## src/rtl/key_bounce_gen_pkg.sv

```systemverilog
// Shared key-handling constants: FSM states, LFSR geometry and seed.
// Imported by the key bounce generator and its LFSR.
package key_bounce_gen_pkg;

    typedef enum logic [1:0] {
        ST_IDLE,
        ST_PRESS_BOUNCE,
        ST_HOLD,
        ST_REL_BOUNCE
    } key_state_e;

    localparam int PHASE_W = 24;
    localparam int GAP_W   = 8;
    localparam int LFSR_W  = 16;

    // x^16+x^14+x^13+x^11+1, right-shifting form: taps at bits 0,2,3,5
    localparam logic [LFSR_W-1:0] LFSR_TAPS     = 16'h002D;
    localparam logic [LFSR_W-1:0] LFSR_SEED_DEF = 16'hACE1;

    function automatic logic [LFSR_W-1:0] lfsr_step(
        input logic [LFSR_W-1:0] s
    );
        return {^(s & LFSR_TAPS), s[LFSR_W-1:1]};
    endfunction

endpackage

```

## src/rtl/key_bounce_gen_lfsr16.sv

```systemverilog
// 16-bit Fibonacci LFSR, free-running from reset.
// A nonzero seed keeps it off the all-zero lock-up state.
module lfsr16
    import key_bounce_gen_pkg::*;
#(
    parameter logic [LFSR_W-1:0] SEED = LFSR_SEED_DEF
) (
    input  logic              sys_clk,
    input  logic              sys_rst_n,
    output logic [LFSR_W-1:0] state
);

    always_ff @(posedge sys_clk or negedge sys_rst_n) begin
        if (!sys_rst_n) begin
            state <= SEED;
        end else begin
            state <= lfsr_step(state);
        end
    end

endmodule

```

## src/rtl/key_bounce_gen.sv

```systemverilog
// Mechanical key emulator: bouncy press, stable hold, bouncy release.
// One press_req in IDLE runs one full sequence ending in a done pulse.
module key_bounce_gen
    import key_bounce_gen_pkg::*;
#(
    parameter logic [PHASE_W-1:0] BOUNCE_TIME_CNT = 24'd200_000,
    parameter logic [PHASE_W-1:0] HOLD_TIME_CNT   = 24'd5_000_000,
    parameter logic [LFSR_W-1:0]  LFSR_SEED       = LFSR_SEED_DEF
) (
    input  logic sys_clk,
    input  logic sys_rst_n,
    input  logic press_req,
    output logic key_sim,
    output logic busy,
    output logic done
);

    localparam logic [PHASE_W-1:0] BOUNCE_LAST = BOUNCE_TIME_CNT - PHASE_W'(1);
    localparam logic [PHASE_W-1:0] HOLD_LAST   = HOLD_TIME_CNT - PHASE_W'(1);

    key_state_e         state_q;
    key_state_e         state_d;
    logic [PHASE_W-1:0] phase_q;
    logic [PHASE_W-1:0] phase_d;
    logic [GAP_W-1:0]   gap_q;
    logic [GAP_W-1:0]   gap_d;
    logic [GAP_W-1:0]   gap_next;
    logic               gap_hit;
    logic               key_d;
    logic               busy_d;
    logic               done_d;

    logic [LFSR_W-1:0]       lfsr;
    logic [GAP_W-1:0]        lfsr_lo;
    logic [LFSR_W-GAP_W-1:0] lfsr_unused;

    lfsr16 #(
        .SEED (LFSR_SEED)
    ) u_lfsr (
        .sys_clk   (sys_clk),
        .sys_rst_n (sys_rst_n),
        .state     (lfsr)
    );

    assign {lfsr_unused, lfsr_lo} = lfsr;

    // A loaded gap of g toggles g+1 cycles later: spacing 1..256
    assign gap_hit  = (gap_q == '0);
    assign gap_next = gap_hit ? lfsr_lo : gap_q - GAP_W'(1);

    always_comb begin
        state_d = state_q;
        phase_d = phase_q + PHASE_W'(1);
        gap_d   = gap_q;
        key_d   = key_sim;
        busy_d  = busy;
        done_d  = 1'b0;
        unique case (state_q)
            ST_IDLE: begin
                phase_d = '0;
                key_d   = 1'b1;
                busy_d  = 1'b0;
                if (press_req && !done) begin
                    state_d = ST_PRESS_BOUNCE;
                    key_d   = 1'b0;
                    busy_d  = 1'b1;
                    gap_d   = lfsr_lo;
                end
            end
            ST_PRESS_BOUNCE: begin
                gap_d = gap_next;
                key_d = key_sim ^ gap_hit;
                if (phase_q == BOUNCE_LAST) begin
                    state_d = ST_HOLD;
                    phase_d = '0;
                    key_d   = 1'b0;
                end
            end
            ST_HOLD: begin
                key_d = 1'b0;
                if (phase_q == HOLD_LAST) begin
                    state_d = ST_REL_BOUNCE;
                    phase_d = '0;
                    key_d   = 1'b1;
                    gap_d   = lfsr_lo;
                end
            end
            ST_REL_BOUNCE: begin
                gap_d = gap_next;
                key_d = key_sim ^ gap_hit;
                if (phase_q == BOUNCE_LAST) begin
                    state_d = ST_IDLE;
                    phase_d = '0;
                    key_d   = 1'b1;
                    busy_d  = 1'b0;
                    done_d  = 1'b1;
                end
            end
            default: begin
                state_d = ST_IDLE;
                phase_d = '0;
            end
        endcase
    end

    always_ff @(posedge sys_clk or negedge sys_rst_n) begin
        if (!sys_rst_n) begin
            state_q <= ST_IDLE;
            phase_q <= '0;
            gap_q   <= '0;
            key_sim <= 1'b1;
            busy    <= 1'b0;
            done    <= 1'b0;
        end else begin
            state_q <= state_d;
            phase_q <= phase_d;
            gap_q   <= gap_d;
            key_sim <= key_d;
            busy    <= busy_d;
            done    <= done_d;
        end
    end

endmodule

```

## config.mk

```make
export PLATFORM = ihp-sg13g2
export DESIGN_NAME = key_bounce_gen
export DESIGN_NICKNAME = d
export VERILOG_FILES = /design/src/rtl/key_bounce_gen_pkg.sv /design/src/rtl/key_bounce_gen_lfsr16.sv /design/src/rtl/key_bounce_gen.sv
export SDC_FILE = /design/constraint.sdc
export NUM_CORES = 1
export LEC_CHECK = 0
export BUFFER_PORTS_ARGS = -buffer_cell sg13g2_buf_1
export CAP_MARGIN = 0
export CORE_UTILIZATION = 50
export DETAILED_ROUTE_END_ITERATION = 8
export PLACE_DENSITY = 0.69
export SETUP_SLACK_MARGIN = 0.05
export SLEW_MARGIN = 20
export SYNTH_ARGS = -nofsm -noshare
export SYNTH_HDL_FRONTEND = slang
export SYNTH_SLANG_ARGS = --single-unit
```

## constraint.sdc

```tcl
create_clock -name sys_clk -period 3.15 [get_ports sys_clk]
set_input_delay 0.1575 -clock sys_clk [delete_from_list [all_inputs] [get_ports sys_clk]]
set_output_delay 0.1575 -clock sys_clk [all_outputs]
set_load 0.05 [all_outputs]
```

### After elaboration in Yosys (flattened, before gate mapping)

Cells that the tools add are included.

| word-level totals | value |
|---|---|
| input bits | 3 |
| bits in registers | 53 |

| operators by class | value |
|---|---|
| bitwise gates (word level) | 1 |
| equality and inequality tests | 9 |
| reduce and logical (&&, ||, !) cells | 10 |
| mux-type cells | 22 |
| $add $sub $neg | 2 |

Operators with widths:

| cell | count |
|---|---|
| $pmux W24 S3 | 1 |
| $mux W24 | 2 |
| $add A24 B1 Y24 const B | 1 |
| $eq A24 B18 Y1 const B | 1 |
| $eq A24 B23 Y1 const B | 1 |
| $mux W8 | 3 |
| $pmux W8 S3 | 1 |
| $reduce_xor A16 Y1 | 1 |
| $logic_not A8 Y1 | 1 |
| $mux W1 | 8 |
| $mux W2 | 4 |
| $ne A2 B2 Y1 const B | 4 |
| $pmux W2 S4 | 1 |
| $sub A8 B1 Y8 const B | 1 |
| $eq A2 B2 Y1 const B | 2 |
| $pmux W1 S4 | 1 |
| $reduce_and A2 Y1 | 2 |
| $reduce_and A4 Y1 | 1 |
| $eq A2 B1 Y1 const B | 1 |
| $logic_not A2 Y1 | 1 |
| $pmux W1 S2 | 1 |
| $reduce_bool A2 Y1 | 1 |
| $reduce_or A2 Y1 | 1 |
| $logic_and A1 B1 Y1 | 1 |
| 2 further kinds | 2 |

### Logic depth before layout (Yosys ltp)

Gate-level depths: netlist of run 1.

| depth | value |
|---|---|
| depth in word-level cells | 4 |
| gate-level depth with buffers | 7 |

### Hierarchy

Synthesis of run 1 repeated with hierarchy kept, for this count alone.

| second synthesis, totals | value |
|---|---|
| cell total of the unflattened synthesis | 265 |
| area, all modules | 4677.3 um^2 |

Modules (own cells, without submodules):

| module | cells each | instances | area an instance (um^2) |
|---|---|---|---|
| key_bounce_gen | 234 | 1 | 3784.6 |
| lfsr16 | 31 | 1 | 892.7 |

### Worst setup path after synthesis of run 1

Ideal clock, no wire load.

| timing | value |
|---|---|
| path type | reg2reg |
| from | register phase_q[8] |
| to | register key_sim |
| setup time | 0.139 ns |
| path slack | 1.917 ns |
| path buffers | 0 |
| period minus slack after synthesis | 1.233 ns |
| cell stages (with the launch flop) | 6 |
| arrival | 1.094 ns |
| cells stage by stage | dfrbpq_1 > nor2b_1 > nand4_1 > nor4_2 > mux2_1 > a221oi_1 |

| between the ends | value |
|---|---|
| word-level cells in the longest chain between the ends | 3 |

Ends and longest elaborated chain:

| item | line | RTL |
|---|---|---|
| start, declared | key_bounce_gen.sv:23 | `logic [PHASE_W-1:0] phase_q;` |
| start signal, assigned | key_bounce_gen.sv:116 | `phase_q <= phase_d;` |
| $eq A24 B18 Y1 / $eq A24 B23 Y1 (equally long branches) | key_bounce_gen.sv:73, key_bounce_gen.sv:91, key_bounce_gen.sv:81 |  |
| $mux W1, on equally long branches | key_bounce_gen.sv:91, key_bounce_gen.sv:73, key_bounce_gen.sv:81 |  |
| $pmux W1 S4 * | key_bounce_gen.sv:58 | `unique case (state_q)` |
| end signal, assigned | key_bounce_gen.sv:118 | `key_sim <= key_d;` |
| end, declared | key_bounce_gen.sv:13 | `output logic key_sim,` |

Every way passes the cells marked *; elsewhere a longest branch is shown, timed or not.
A chain may end at the register's enable or synchronous reset.

### Worst setup path in the final report of run 1

| timing | value |
|---|---|
| from | register phase_q[0] |
| to | register phase_q[23] |

| between the ends | value |
|---|---|
| word-level cells in the longest chain between the ends | 3 |

Ends and longest elaborated chain:

| item | line | RTL |
|---|---|---|
| $add A24 B1 Y24, or another cell as far along | key_bounce_gen.sv:53 | `phase_d = phase_q + PHASE_W'(1);` |
| $mux W24, on equally long branches | key_bounce_gen.sv:81, key_bounce_gen.sv:73, key_bounce_gen.sv:91 |  |
| $pmux W24 S3 * | key_bounce_gen.sv:58 |  |
| net phase_d[23] | key_bounce_gen.sv:24 | `logic [PHASE_W-1:0] phase_d;` |

The timed path passes the listed nets; every way through them passes the cells marked *.

==> results.py, run 1 <==
metrics = {
    "run_status": {
        "status": "finished clean",
    },
    "timing": {
        "timing.slew.headroom": 0.8382,
        "setup_viol_count_final": 0,
        "fin_skew_ps": 5.873,
        "rsz0062_at_grt": "no",
        "setup_ws_ps": 1633,
        "tightest_slew_ps": 405.8,
        "timing.final.crit_period_ps": 1517,
        "drv_fanout": 0,
        "hold_violations": 0,
        "period_share": 0.4815,
        "drv_slew": 0,
        "fmax_ghz": 0.6593,
        "tns_ps": 0,
    },
    "drt": {
        "first_iter_violations": 130,
        "wl_metal2_um": 3323,
        "avgViaCountPerCell": 6.488,
        "firstDrtPassIters": 4,
        "vias": 1849,
        "ant_nets": 0,
        "wl_per_cell_um": 22.82,
        "wl_metal4_um": 82,
        "route.detailed.drc": 0,
        "wl_metal3_um": 3097,
        "wirelength_um": 6503,
    },
    "final_layout": {
        "fin_nets": 287,
        "fill_cells": 512,
        "layout-area-overhead-vs-synth_pct": 3.327,
        "mostFrequentLayoutCell": "dfrbpq_1",
        "fin_area_um2": 4903,
        "drive_above_1_share": 0.05263,
        "final_cell_mix": "53 x dfrbpq_1, 34 x nor2_1, 20 x buf_1",
        "antenna_cells": 0,
        "multi_input_area_um2": 1920,
        "regArea_um2": 2596,
        "final_core_util": 0.5351,
    },
    "die": {
        "rows": 25,
        "io_pins": 6,
        "fp.dieH_um": 132.4,
        "initial_utilization": 0.5178,
        "placeableCoreArea_um2": 9163,
        "design.die.area_um2": 17530,
        "nWellTaps": 0,
        "die_w_um": 132.4,
    },
    "placed_design": {
        "gp_congestion": 0.4383,
        "portBuffers": 5,
        "pre_cts_slack_ps": 1654,
        "post-dp-hpwl_um": 4688,
        "dpl_cell_area_um2": 4756,
    },
    "yosys": {
        "syn_avg_cell_area_um2": 17.97,
        "synth.cell_area_um2": 4745,
        "synth.distinct_cells": 32,
        "ys_ff_latch": 53,
        "synth_warnings": 1,
        "ys_seq_area_frac": 0.5472,
        "synth_fp_nets": 267,
        "synthCells": 264,
    },
    "setup_path": {
        "cp_max_fo": 8,
        "reg2reg_from": "phase_q[0]",
        "start_kind": "flop",
        "endpoint_kind": "flop",
        "critPathKind": "flop to flop",
        "crit_chain": "and4_1 > nand4_1 > nor3_1 > nand2_1 > mux2_1",
        "worst_path_max_delay_cell": "nand4_1",
        "r2r-end": "phase_q[23]",
        "reg2reg_depth": 5,
        "crit_arrival_ps": 1630,
        "cp_slowest_stage_delay_ps": 400,
        "required_ps": 3270,
        "ff2ff_setup_slack_ps": 1630,
    },
    "grt": {
        "grt_pass1_wl_um": 11290,
        "antenna_found_initial": 0,
        "grt_pass1_vias": 1965,
        "track_usage": 0.05557,
        "grt_overflow_total": 0,
        "grt_max_degree": 9,
    },
    "clock_tree": {
        "insertion_delay_ps": 230,
        "cts_buffers": 9,
        "cts_tree": "done",
        "clkSinkCount": 53,
        "cts_max_path_buffers": 2,
        "cts-htree-levels": 3,
        "post-cts-setup-buffer-count": 0,
        "clkTransAtPathRegs_ps": 50,
        "ctsRootBufferMaster": "buf_4",
        "cts_resized": 0,
        "cts.hold.buffers_added": 0,
    },
    "worst_hold_path": {
        "hold_path.class": "input port to flop",
        "hold_depth": 3,
        "min_to": "key_sim",
        "hp-start": "press_req",
    },
    "pwr": {
        "ir_worst_vdd_uv": 1070,
        "p_per_area_nw_per_um2": 231.6,
        "sw_frac_of_total": 0.1333,
        "seqPwrFrac": 0.769,
        "leakage_nw": 285.7,
        "combinationalPowerShare": 0.012,
        "p_clk_frac": 0.219,
        "p_switching_mw": 0.1513,
        "p_int_mw": 0.9840,
    },
    "run": {
        "max-cap-violations": 0,
    },
}
worst max path at each step:
stage,cells past startpoint,endpoint,slack (ps),startpoint
2_1_floorplan,5,key_sim,1920,phase_q[8]
3_3_place_gp,5,phase_q[23],1710,phase_q[0]
3_5_place_dp,5,phase_q[23],1650,phase_q[0]
4_1_cts,5,phase_q[23],1640,phase_q[0]
5_1_grt,5,phase_q[23],1460,phase_q[0]
6_report,5,phase_q[23],1630,phase_q[0]
cell type report:
type                            instances  area share
Clock buffer                            9     0.02665
Inverter                               17     0.01924
Timing Repair Buffer                   20     0.02961
Sequential cell                        53      0.5296
Multi-Input combinational cell        183      0.3916
Clock inverter                          3    0.003331
cell usage after synthesis (all sizes together):
library cell	number	area, um^2
nand2b	2	18.14
a22oi	2	21.70
nand3	13	117.9
nor3	17	168.7
nor2	34	246.8
xor2	11	159.7
inv	17	94.35
a21oi	4	36.29
a221oi	6	87.09
nand4	12	130.6
dfrbpq	53	2596
mux2	3	54.43
and2	8	72.58
and4	6	87.09
nand2	11	79.83
xnor2	15	217.7
o21ai	12	108.9
a21o	4	50.80
or3	4	52.62
or4	2	29.03
nor2b	4	36.29
buf	11	134.3
or2	7	65.32
nor4	5	65.32
nand3b	1	12.70
power groups by stage:
| stage | Clock, mW | Combinational, mW | Sequential (mW) |
|---|---|---|---|
| global route | 0.283 | 0.0148 | 0.872 |
| global placement | 0 | 0.0132 | 0.885 |
| detailed placement | 0 | 0.0137 | 0.885 |
| finish | 0.249 | 0.0132 | 0.874 |
| floorplan | 0 | 0.00115 | 0.887 |
| CTS | 0.256 | 0.0137 | 0.873 |
logic make-up (layout without fill, tap and decap cells):
kind of cell           count (synthesis)  after routing  synth area share
AND/OR/NAND/NOR                      126            126            0.2493
flip-flops                            53             53            0.5472
AO/OA/AOI/OAI                         28             28           0.06423
buffers and inverters                 28             49           0.04818
XOR/XNOR                              26             26           0.07954
multiplexers                           3              3           0.01147
per-layer routing:
layer	GRT usage	share of wire	up-vias
Metal1	-	-	996
Metal2	0.1399	0.51	836
Metal4	0	0.013	0
Metal5	0	0	-
Metal3	0.08862	0.48	17
metrics by stage:
step / std cells / hold WS, ps / total power [mW]
after global placement: 273 / 184.6 / 0.8982
final: 285 / 168.1 / 1.136
after global routing: 285 / 161.9 / 1.170
after detailed placement: 273 / 188.3 / 0.8987
after floorplan: 264 / 183.6 / 0.8878
after CTS: 285 / 154.7 / 1.143
sequential cells by signal, indices dropped and copies added, names as in the netlist:
name	flops
gap_q	8
phase_q	24
key_sim	1
done	1
busy	1
u_lfsr.state	16
state_q	2
worst max-delay path, delay by kind of cell, from the launching register on:
family,cells,cell delay (ps)
multiplexers,1,140
AND/OR/NAND/NOR,4,1020
flip-flops,1,250
(Power assumes the default switching activity.)
==> run 2: changes to the inputs <==
Clock period 3.15 ns to 1.5 ns, I/O delays scaled along.
==> results.py, run 2 (synthesized netlist as in run 1, its figures left out) <==
metrics = {
    "final_layout": {
        "final_cell_mix": "53 x dfrbpq_1, 34 x nor2_1, 25 x buf_1",
        "layout-area-overhead-vs-synth_pct": 5.201,
        "reg_top3": "phase_q x24, u_lfsr.state x16, gap_q x8",
        "mostFrequentLayoutCell": "dfrbpq_1",
        "drive_above_1_share": 0.07797,
        "antenna_cells": 0,
        "fin_area_um2": 4991,
        "final_cells": 295,
        "fill_cells": 497,
        "final_core_util": 0.5448,
        "largest_reg_flops": 24,
        "regMostFlops": "phase_q",
        "fin_nets": 297,
    },
    "setup_path": {
        "critPathKind": "flop to flop",
        "crit_arrival_ps": 1490,
        "start_kind": "flop",
        "endpoint_kind": "flop",
        "cp_max_fo": 5,
        "required_ps": 1600,
    },
    "placed_design": {
        "dpl_cell_area_um2": 4821,
        "dp.cells": 281,
        "portBuffers": 5,
        "pre_cts_slack_ps": 123.9,
        "post-dp-hpwl_um": 4879,
        "gp_congestion": 0.4393,
    },
    "run": {
        "max-cap-violations": 0,
    },
    "drt": {
        "wl_per_cell_um": 23.12,
        "firstDrtPassIters": 4,
        "avgViaCountPerCell": 6.434,
        "ant_nets": 0,
        "first_iter_violations": 139,
        "route.detailed.drc": 0,
        "vias": 1898,
        "wirelength_um": 6819,
    },
    "pwr": {
        "combinationalPowerShare": 0.013,
        "leakage_nw": 283.5,
        "p_clk_frac": 0.219,
        "sw_frac_of_total": 0.1334,
        "p_per_area_nw_per_um2": 478.3,
        "p_int_mw": 2.069,
        "p_total_mw": 2.387,
        "p_switching_mw": 0.3185,
        "ir_worst_vdd_uv": 2172,
        "seqPwrFrac": 0.769,
    },
    "timing": {
        "timing.final.crit_period_ps": 1392,
        "hold_violations": 0,
        "hold_slack_ps": 83.97,
        "timing.slew.headroom": 0.8808,
        "drv_slew": 0,
        "period_share": 0.9278,
        "tightest_slew_ps": 298.9,
        "setup_ws_ps": 108.2,
        "fmax_ghz": 0.7185,
        "tns_ps": 0,
        "setup_viol_count_final": 0,
        "fin_skew_ps": 8.616,
        "drv_fanout": 0,
    },
    "die": {
        "rows": 25,
        "die_w_um": 132.4,
        "initial_utilization": 0.5178,
        "fp.dieH_um": 132.4,
        "placeableCoreArea_um2": 9163,
        "io_pins": 6,
        "nWellTaps": 0,
        "design.die.area_um2": 17530,
    },
    "grt": {
        "grt_overflow_total": 0,
        "grt_pass1_vias": 1953,
        "antenna_found_initial": 0,
        "grt_pass1_wl_um": 11330,
        "track_usage": 0.05667,
        "grt_max_degree": 9,
    },
    "clock_tree": {
        "cts.hold.buffers_added": 0,
        "clkTransAtPathRegs_ps": 50,
        "cts-htree-levels": 3,
        "cts_buffers": 9,
        "clkSinkCount": 53,
        "cts_tree": "done",
        "cts_max_path_buffers": 2,
        "insertion_delay_ps": 230,
        "ctsRootBufferMaster": "buf_4",
    },
    "run_status": {
        "status": "finished clean",
    },
    "worst_hold_path": {
        "hold_path.class": "input port to flop",
    },
}
## run 2: layer usage
| metal | track usage | wire (um) | vias up |
|---|---|---|---|
| Metal2 | 0.1437 | 3538 | 848 |
| Metal3 | 0.08962 | 3071 | 34 |
| Metal5 | 0 | 0 | - |
| Metal4 | 0 | 210 | 0 |
| Metal1 | - | - | 1016 |
## run 2: critical path, cell delays in order (launching register included)
cell and delay (ps):
dfrbpq_1 240, nor2b_2 150, nand4_1 210, buf_1 140, or3_1 180, nor3_1 190
a221oi_1 150
## run 2: area by class of cell
cell class                 count  area (um^2)  share of cell area
clock buffer                   9        130.6             0.02617
timing repair buffer          30        226.8             0.04544
inverter                      17        94.35             0.01890
multi-input combinational    183         1927              0.3860
sequential                    53         2596              0.5202
clock inverter                 3        16.33            0.003272
## run 2: path summary, 6_finish.rpt
kind / slack (ps) / cells past startpoint / endpoint / start
min reg2reg: 200 / 0 / u_lfsr.state[10] / u_lfsr.state[11]
min: 80 / 3 / key_sim / press_req
min in group asynchronous: 120 / 1 / u_lfsr.state[9] / sys_rst_n
max reg2reg: 110 / 6 / gap_q[6] / phase_q[11]
max in group asynchronous: 930 / 3 / gap_q[1] / sys_rst_n
max: 110 / 6 / gap_q[6] / phase_q[11]
## run 2: timing repair
item                       4_1_cts  5_1_grt
setup buffers                    0        2
gates resized for setup          0        4
setup endpoints to repair        0       14
## run 2: power groups by stage
stage | sequential (mW) | combinational (mW) | clock (mW)
floorplan | 1.86 | 0.00238 | 0
global placement | 1.86 | 0.0306 | 0
detailed placement | 1.86 | 0.0313 | 0
CTS | 1.83 | 0.0313 | 0.538
global route | 1.83 | 0.0340 | 0.601
finish | 1.83 | 0.0307 | 0.522
==> run 3: changes to the inputs <==
--- a/config.mk
+++ b/config.mk
@@ -12,2 +12,3 @@
 export PLACE_DENSITY = 0.69
+export RECOVER_POWER = 25
 export SETUP_SLACK_MARGIN = 0.05
==> constraint.sdc (replaced) <==
create_clock -name sys_clk -period 1.5 [get_ports sys_clk]
set_input_delay 0.15 -clock sys_clk [delete_from_list [all_inputs] [get_ports sys_clk]]
set_output_delay 0.15 -clock sys_clk [all_outputs]
set_load 0.05 [all_outputs]
==> results.py, run 3 (synthesized netlist as in run 1, its figures left out) <==
metrics = {
    "run_status": {
        "status": "finished clean",
    },
    "placed_design": {
        "dp.cells": 281,
        "dpl_cell_area_um2": 4826,
        "post-dp-hpwl_um": 4961,
        "gp_congestion": 0.4387,
        "portBuffers": 5,
    },
    "setup_path": {
        "cp-endpoint": "key_sim",
        "endpoint_kind": "flop",
        "reg2reg_from": "phase_q[0]",
        "reg2reg_depth": 6,
        "required_ps": 1590,
        "startpoint": "phase_q[0]",
        "start_kind": "flop",
        "ff2ff_setup_slack_ps": 140,
        "r2r-end": "key_sim",
        "critPathKind": "flop to flop",
        "cp_max_fo": 8,
        "crit_arrival_ps": 1450,
    },
    "final_layout": {
        "fin_nets": 298,
        "final_cell_mix": "53 x dfrbpq_1, 34 x nor2_1, 27 x buf_1",
        "drive_above_1_share": 0.06757,
        "antenna_cells": 0,
        "fin_area_um2": 4997,
        "reg_top3": "phase_q x24, u_lfsr.state x16, gap_q x8",
        "mostFrequentLayoutCell": "dfrbpq_1",
        "regMostFlops": "phase_q",
        "final_cells": 296,
        "layout-area-overhead-vs-synth_pct": 5.316,
        "largest_reg_flops": 24,
    },
    "drt": {
        "wl_per_cell_um": 22.53,
        "wirelength_um": 6668,
        "route.detailed.drc": 0,
        "ant_nets": 0,
        "firstDrtPassIters": 4,
        "first_iter_violations": 97,
        "vias": 1928,
        "avgViaCountPerCell": 6.514,
    },
    "pwr": {
        "sw_frac_of_total": 0.1333,
        "ir_worst_vdd_uv": 3273,
        "p_clk_frac": 0.219,
        "seqPwrFrac": 0.769,
        "p_int_mw": 2.068,
        "p_switching_mw": 0.3182,
        "p_total_mw": 2.387,
        "combinationalPowerShare": 0.013,
        "leakage_nw": 283.1,
        "p_per_area_nw_per_um2": 477.7,
    },
    "die": {
        "initial_utilization": 0.5178,
        "placeableCoreArea_um2": 9163,
        "fp.dieH_um": 132.4,
        "design.die.area_um2": 17530,
        "rows": 25,
        "die_w_um": 132.4,
        "nWellTaps": 0,
        "io_pins": 6,
    },
    "clock_tree": {
        "cts_buffers": 9,
        "clkTransAtPathRegs_ps": 50,
        "cts-htree-levels": 3,
        "cts_tree": "done",
        "cts_max_path_buffers": 2,
        "insertion_delay_ps": 230,
        "cts.hold.buffers_added": 0,
        "ctsRootBufferMaster": "buf_4",
        "clkSinkCount": 53,
    },
    "timing": {
        "timing.final.crit_period_ps": 1357,
        "tns_ps": 0,
        "rsz0062_at_grt": "no",
        "hold_violations": 0,
        "fin_skew_ps": 3.936,
        "timing.slew.headroom": 0.8727,
        "tightest_slew_ps": 319.3,
        "drv_slew": 0,
        "hold_slack_ps": 174.0,
        "setup_viol_count_final": 0,
        "drv_fanout": 0,
        "fmax_ghz": 0.7368,
        "period_share": 0.9048,
    },
    "grt": {
        "grt_pass1_vias": 1928,
        "track_usage": 0.05476,
        "grt_max_degree": 9,
        "grt_pass1_wl_um": 11080,
        "antenna_found_initial": 0,
        "grt_overflow_total": 0,
    },
    "run": {
        "max-cap-violations": 0,
    },
    "worst_hold_path": {
        "hold_path.class": "input port to flop",
    },
}
[run 3: final cells by class]
class | instances | area (um^2)
Inverter | 17 | 94.35
Sequential cell | 53 | 2596
Fill cell | 494 | 4166
Multi-Input combinational cell | 183 | 1921
Clock inverter | 3 | 16.33
Clock buffer | 9 | 130.6
Timing Repair Buffer | 31 | 237.7
[run 3: worst min-delay path by stage]
| stage | from | to | slack, ps | cells past startpoint |
|---|---|---|---|---|
| after CTS | press_req | key_sim | 160 | 3 |
| after detailed placement | u_lfsr.state[11] | u_lfsr.state[10] | 190 | 0 |
| after global placement | u_lfsr.state[11] | u_lfsr.state[10] | 190 | 0 |
| final | press_req | key_sim | 170 | 3 |
| after floorplan | u_lfsr.state[11] | u_lfsr.state[10] | 180 | 0 |
| after global routing | press_req | key_sim | 160 | 3 |
[run 3: worst max-delay path, stage by stage (launching register included)]
cell	delay (ps)
dfrbpq_1	240
and4_1	280
nand3_1	120
buf_4	100
nor4_2	140
mux2_1	200
a221oi_1	140
[run 3: stage by stage]
| stage | setup slack, ps | util |
|---|---|---|
| 2_1_floorplan | 267.1 | - |
| 3_3_place_gp | 154.0 | 0.5267 |
| 3_5_place_dp | 125.2 | 0.5267 |
| 4_1_cts | 114.0 | 0.5428 |
| 5_1_grt | 42.38 | 0.5453 |
| 6_report | 142.7 | 0.5453 |
[run 3: repair_timing]
item / CTS / global route
endpoints found under the setup margin: 0 / 10
setup buffers: 0 / 3
resized for setup: 0 / 1
[run 3: per-layer routing]
layer | vias to the layer above | GRT usage | wire (um)
Metal1 | 1017 | - | -
Metal3 | 34 | 0.08639 | 3028
Metal5 | - | 0 | 0
Metal4 | 0 | 0 | 132
Metal2 | 877 | 0.1391 | 3507
[run 3: power groups by stage]
stage	logic, mW	registers [mW]	clock network [mW]
final	0.0304	1.83	0.522
after global routing	0.0336	1.83	0.592
after CTS	0.0323	1.83	0.534
after detailed placement	0.0324	1.86	0
after global placement	0.0314	1.86	0
after floorplan	0.00238	1.86	0
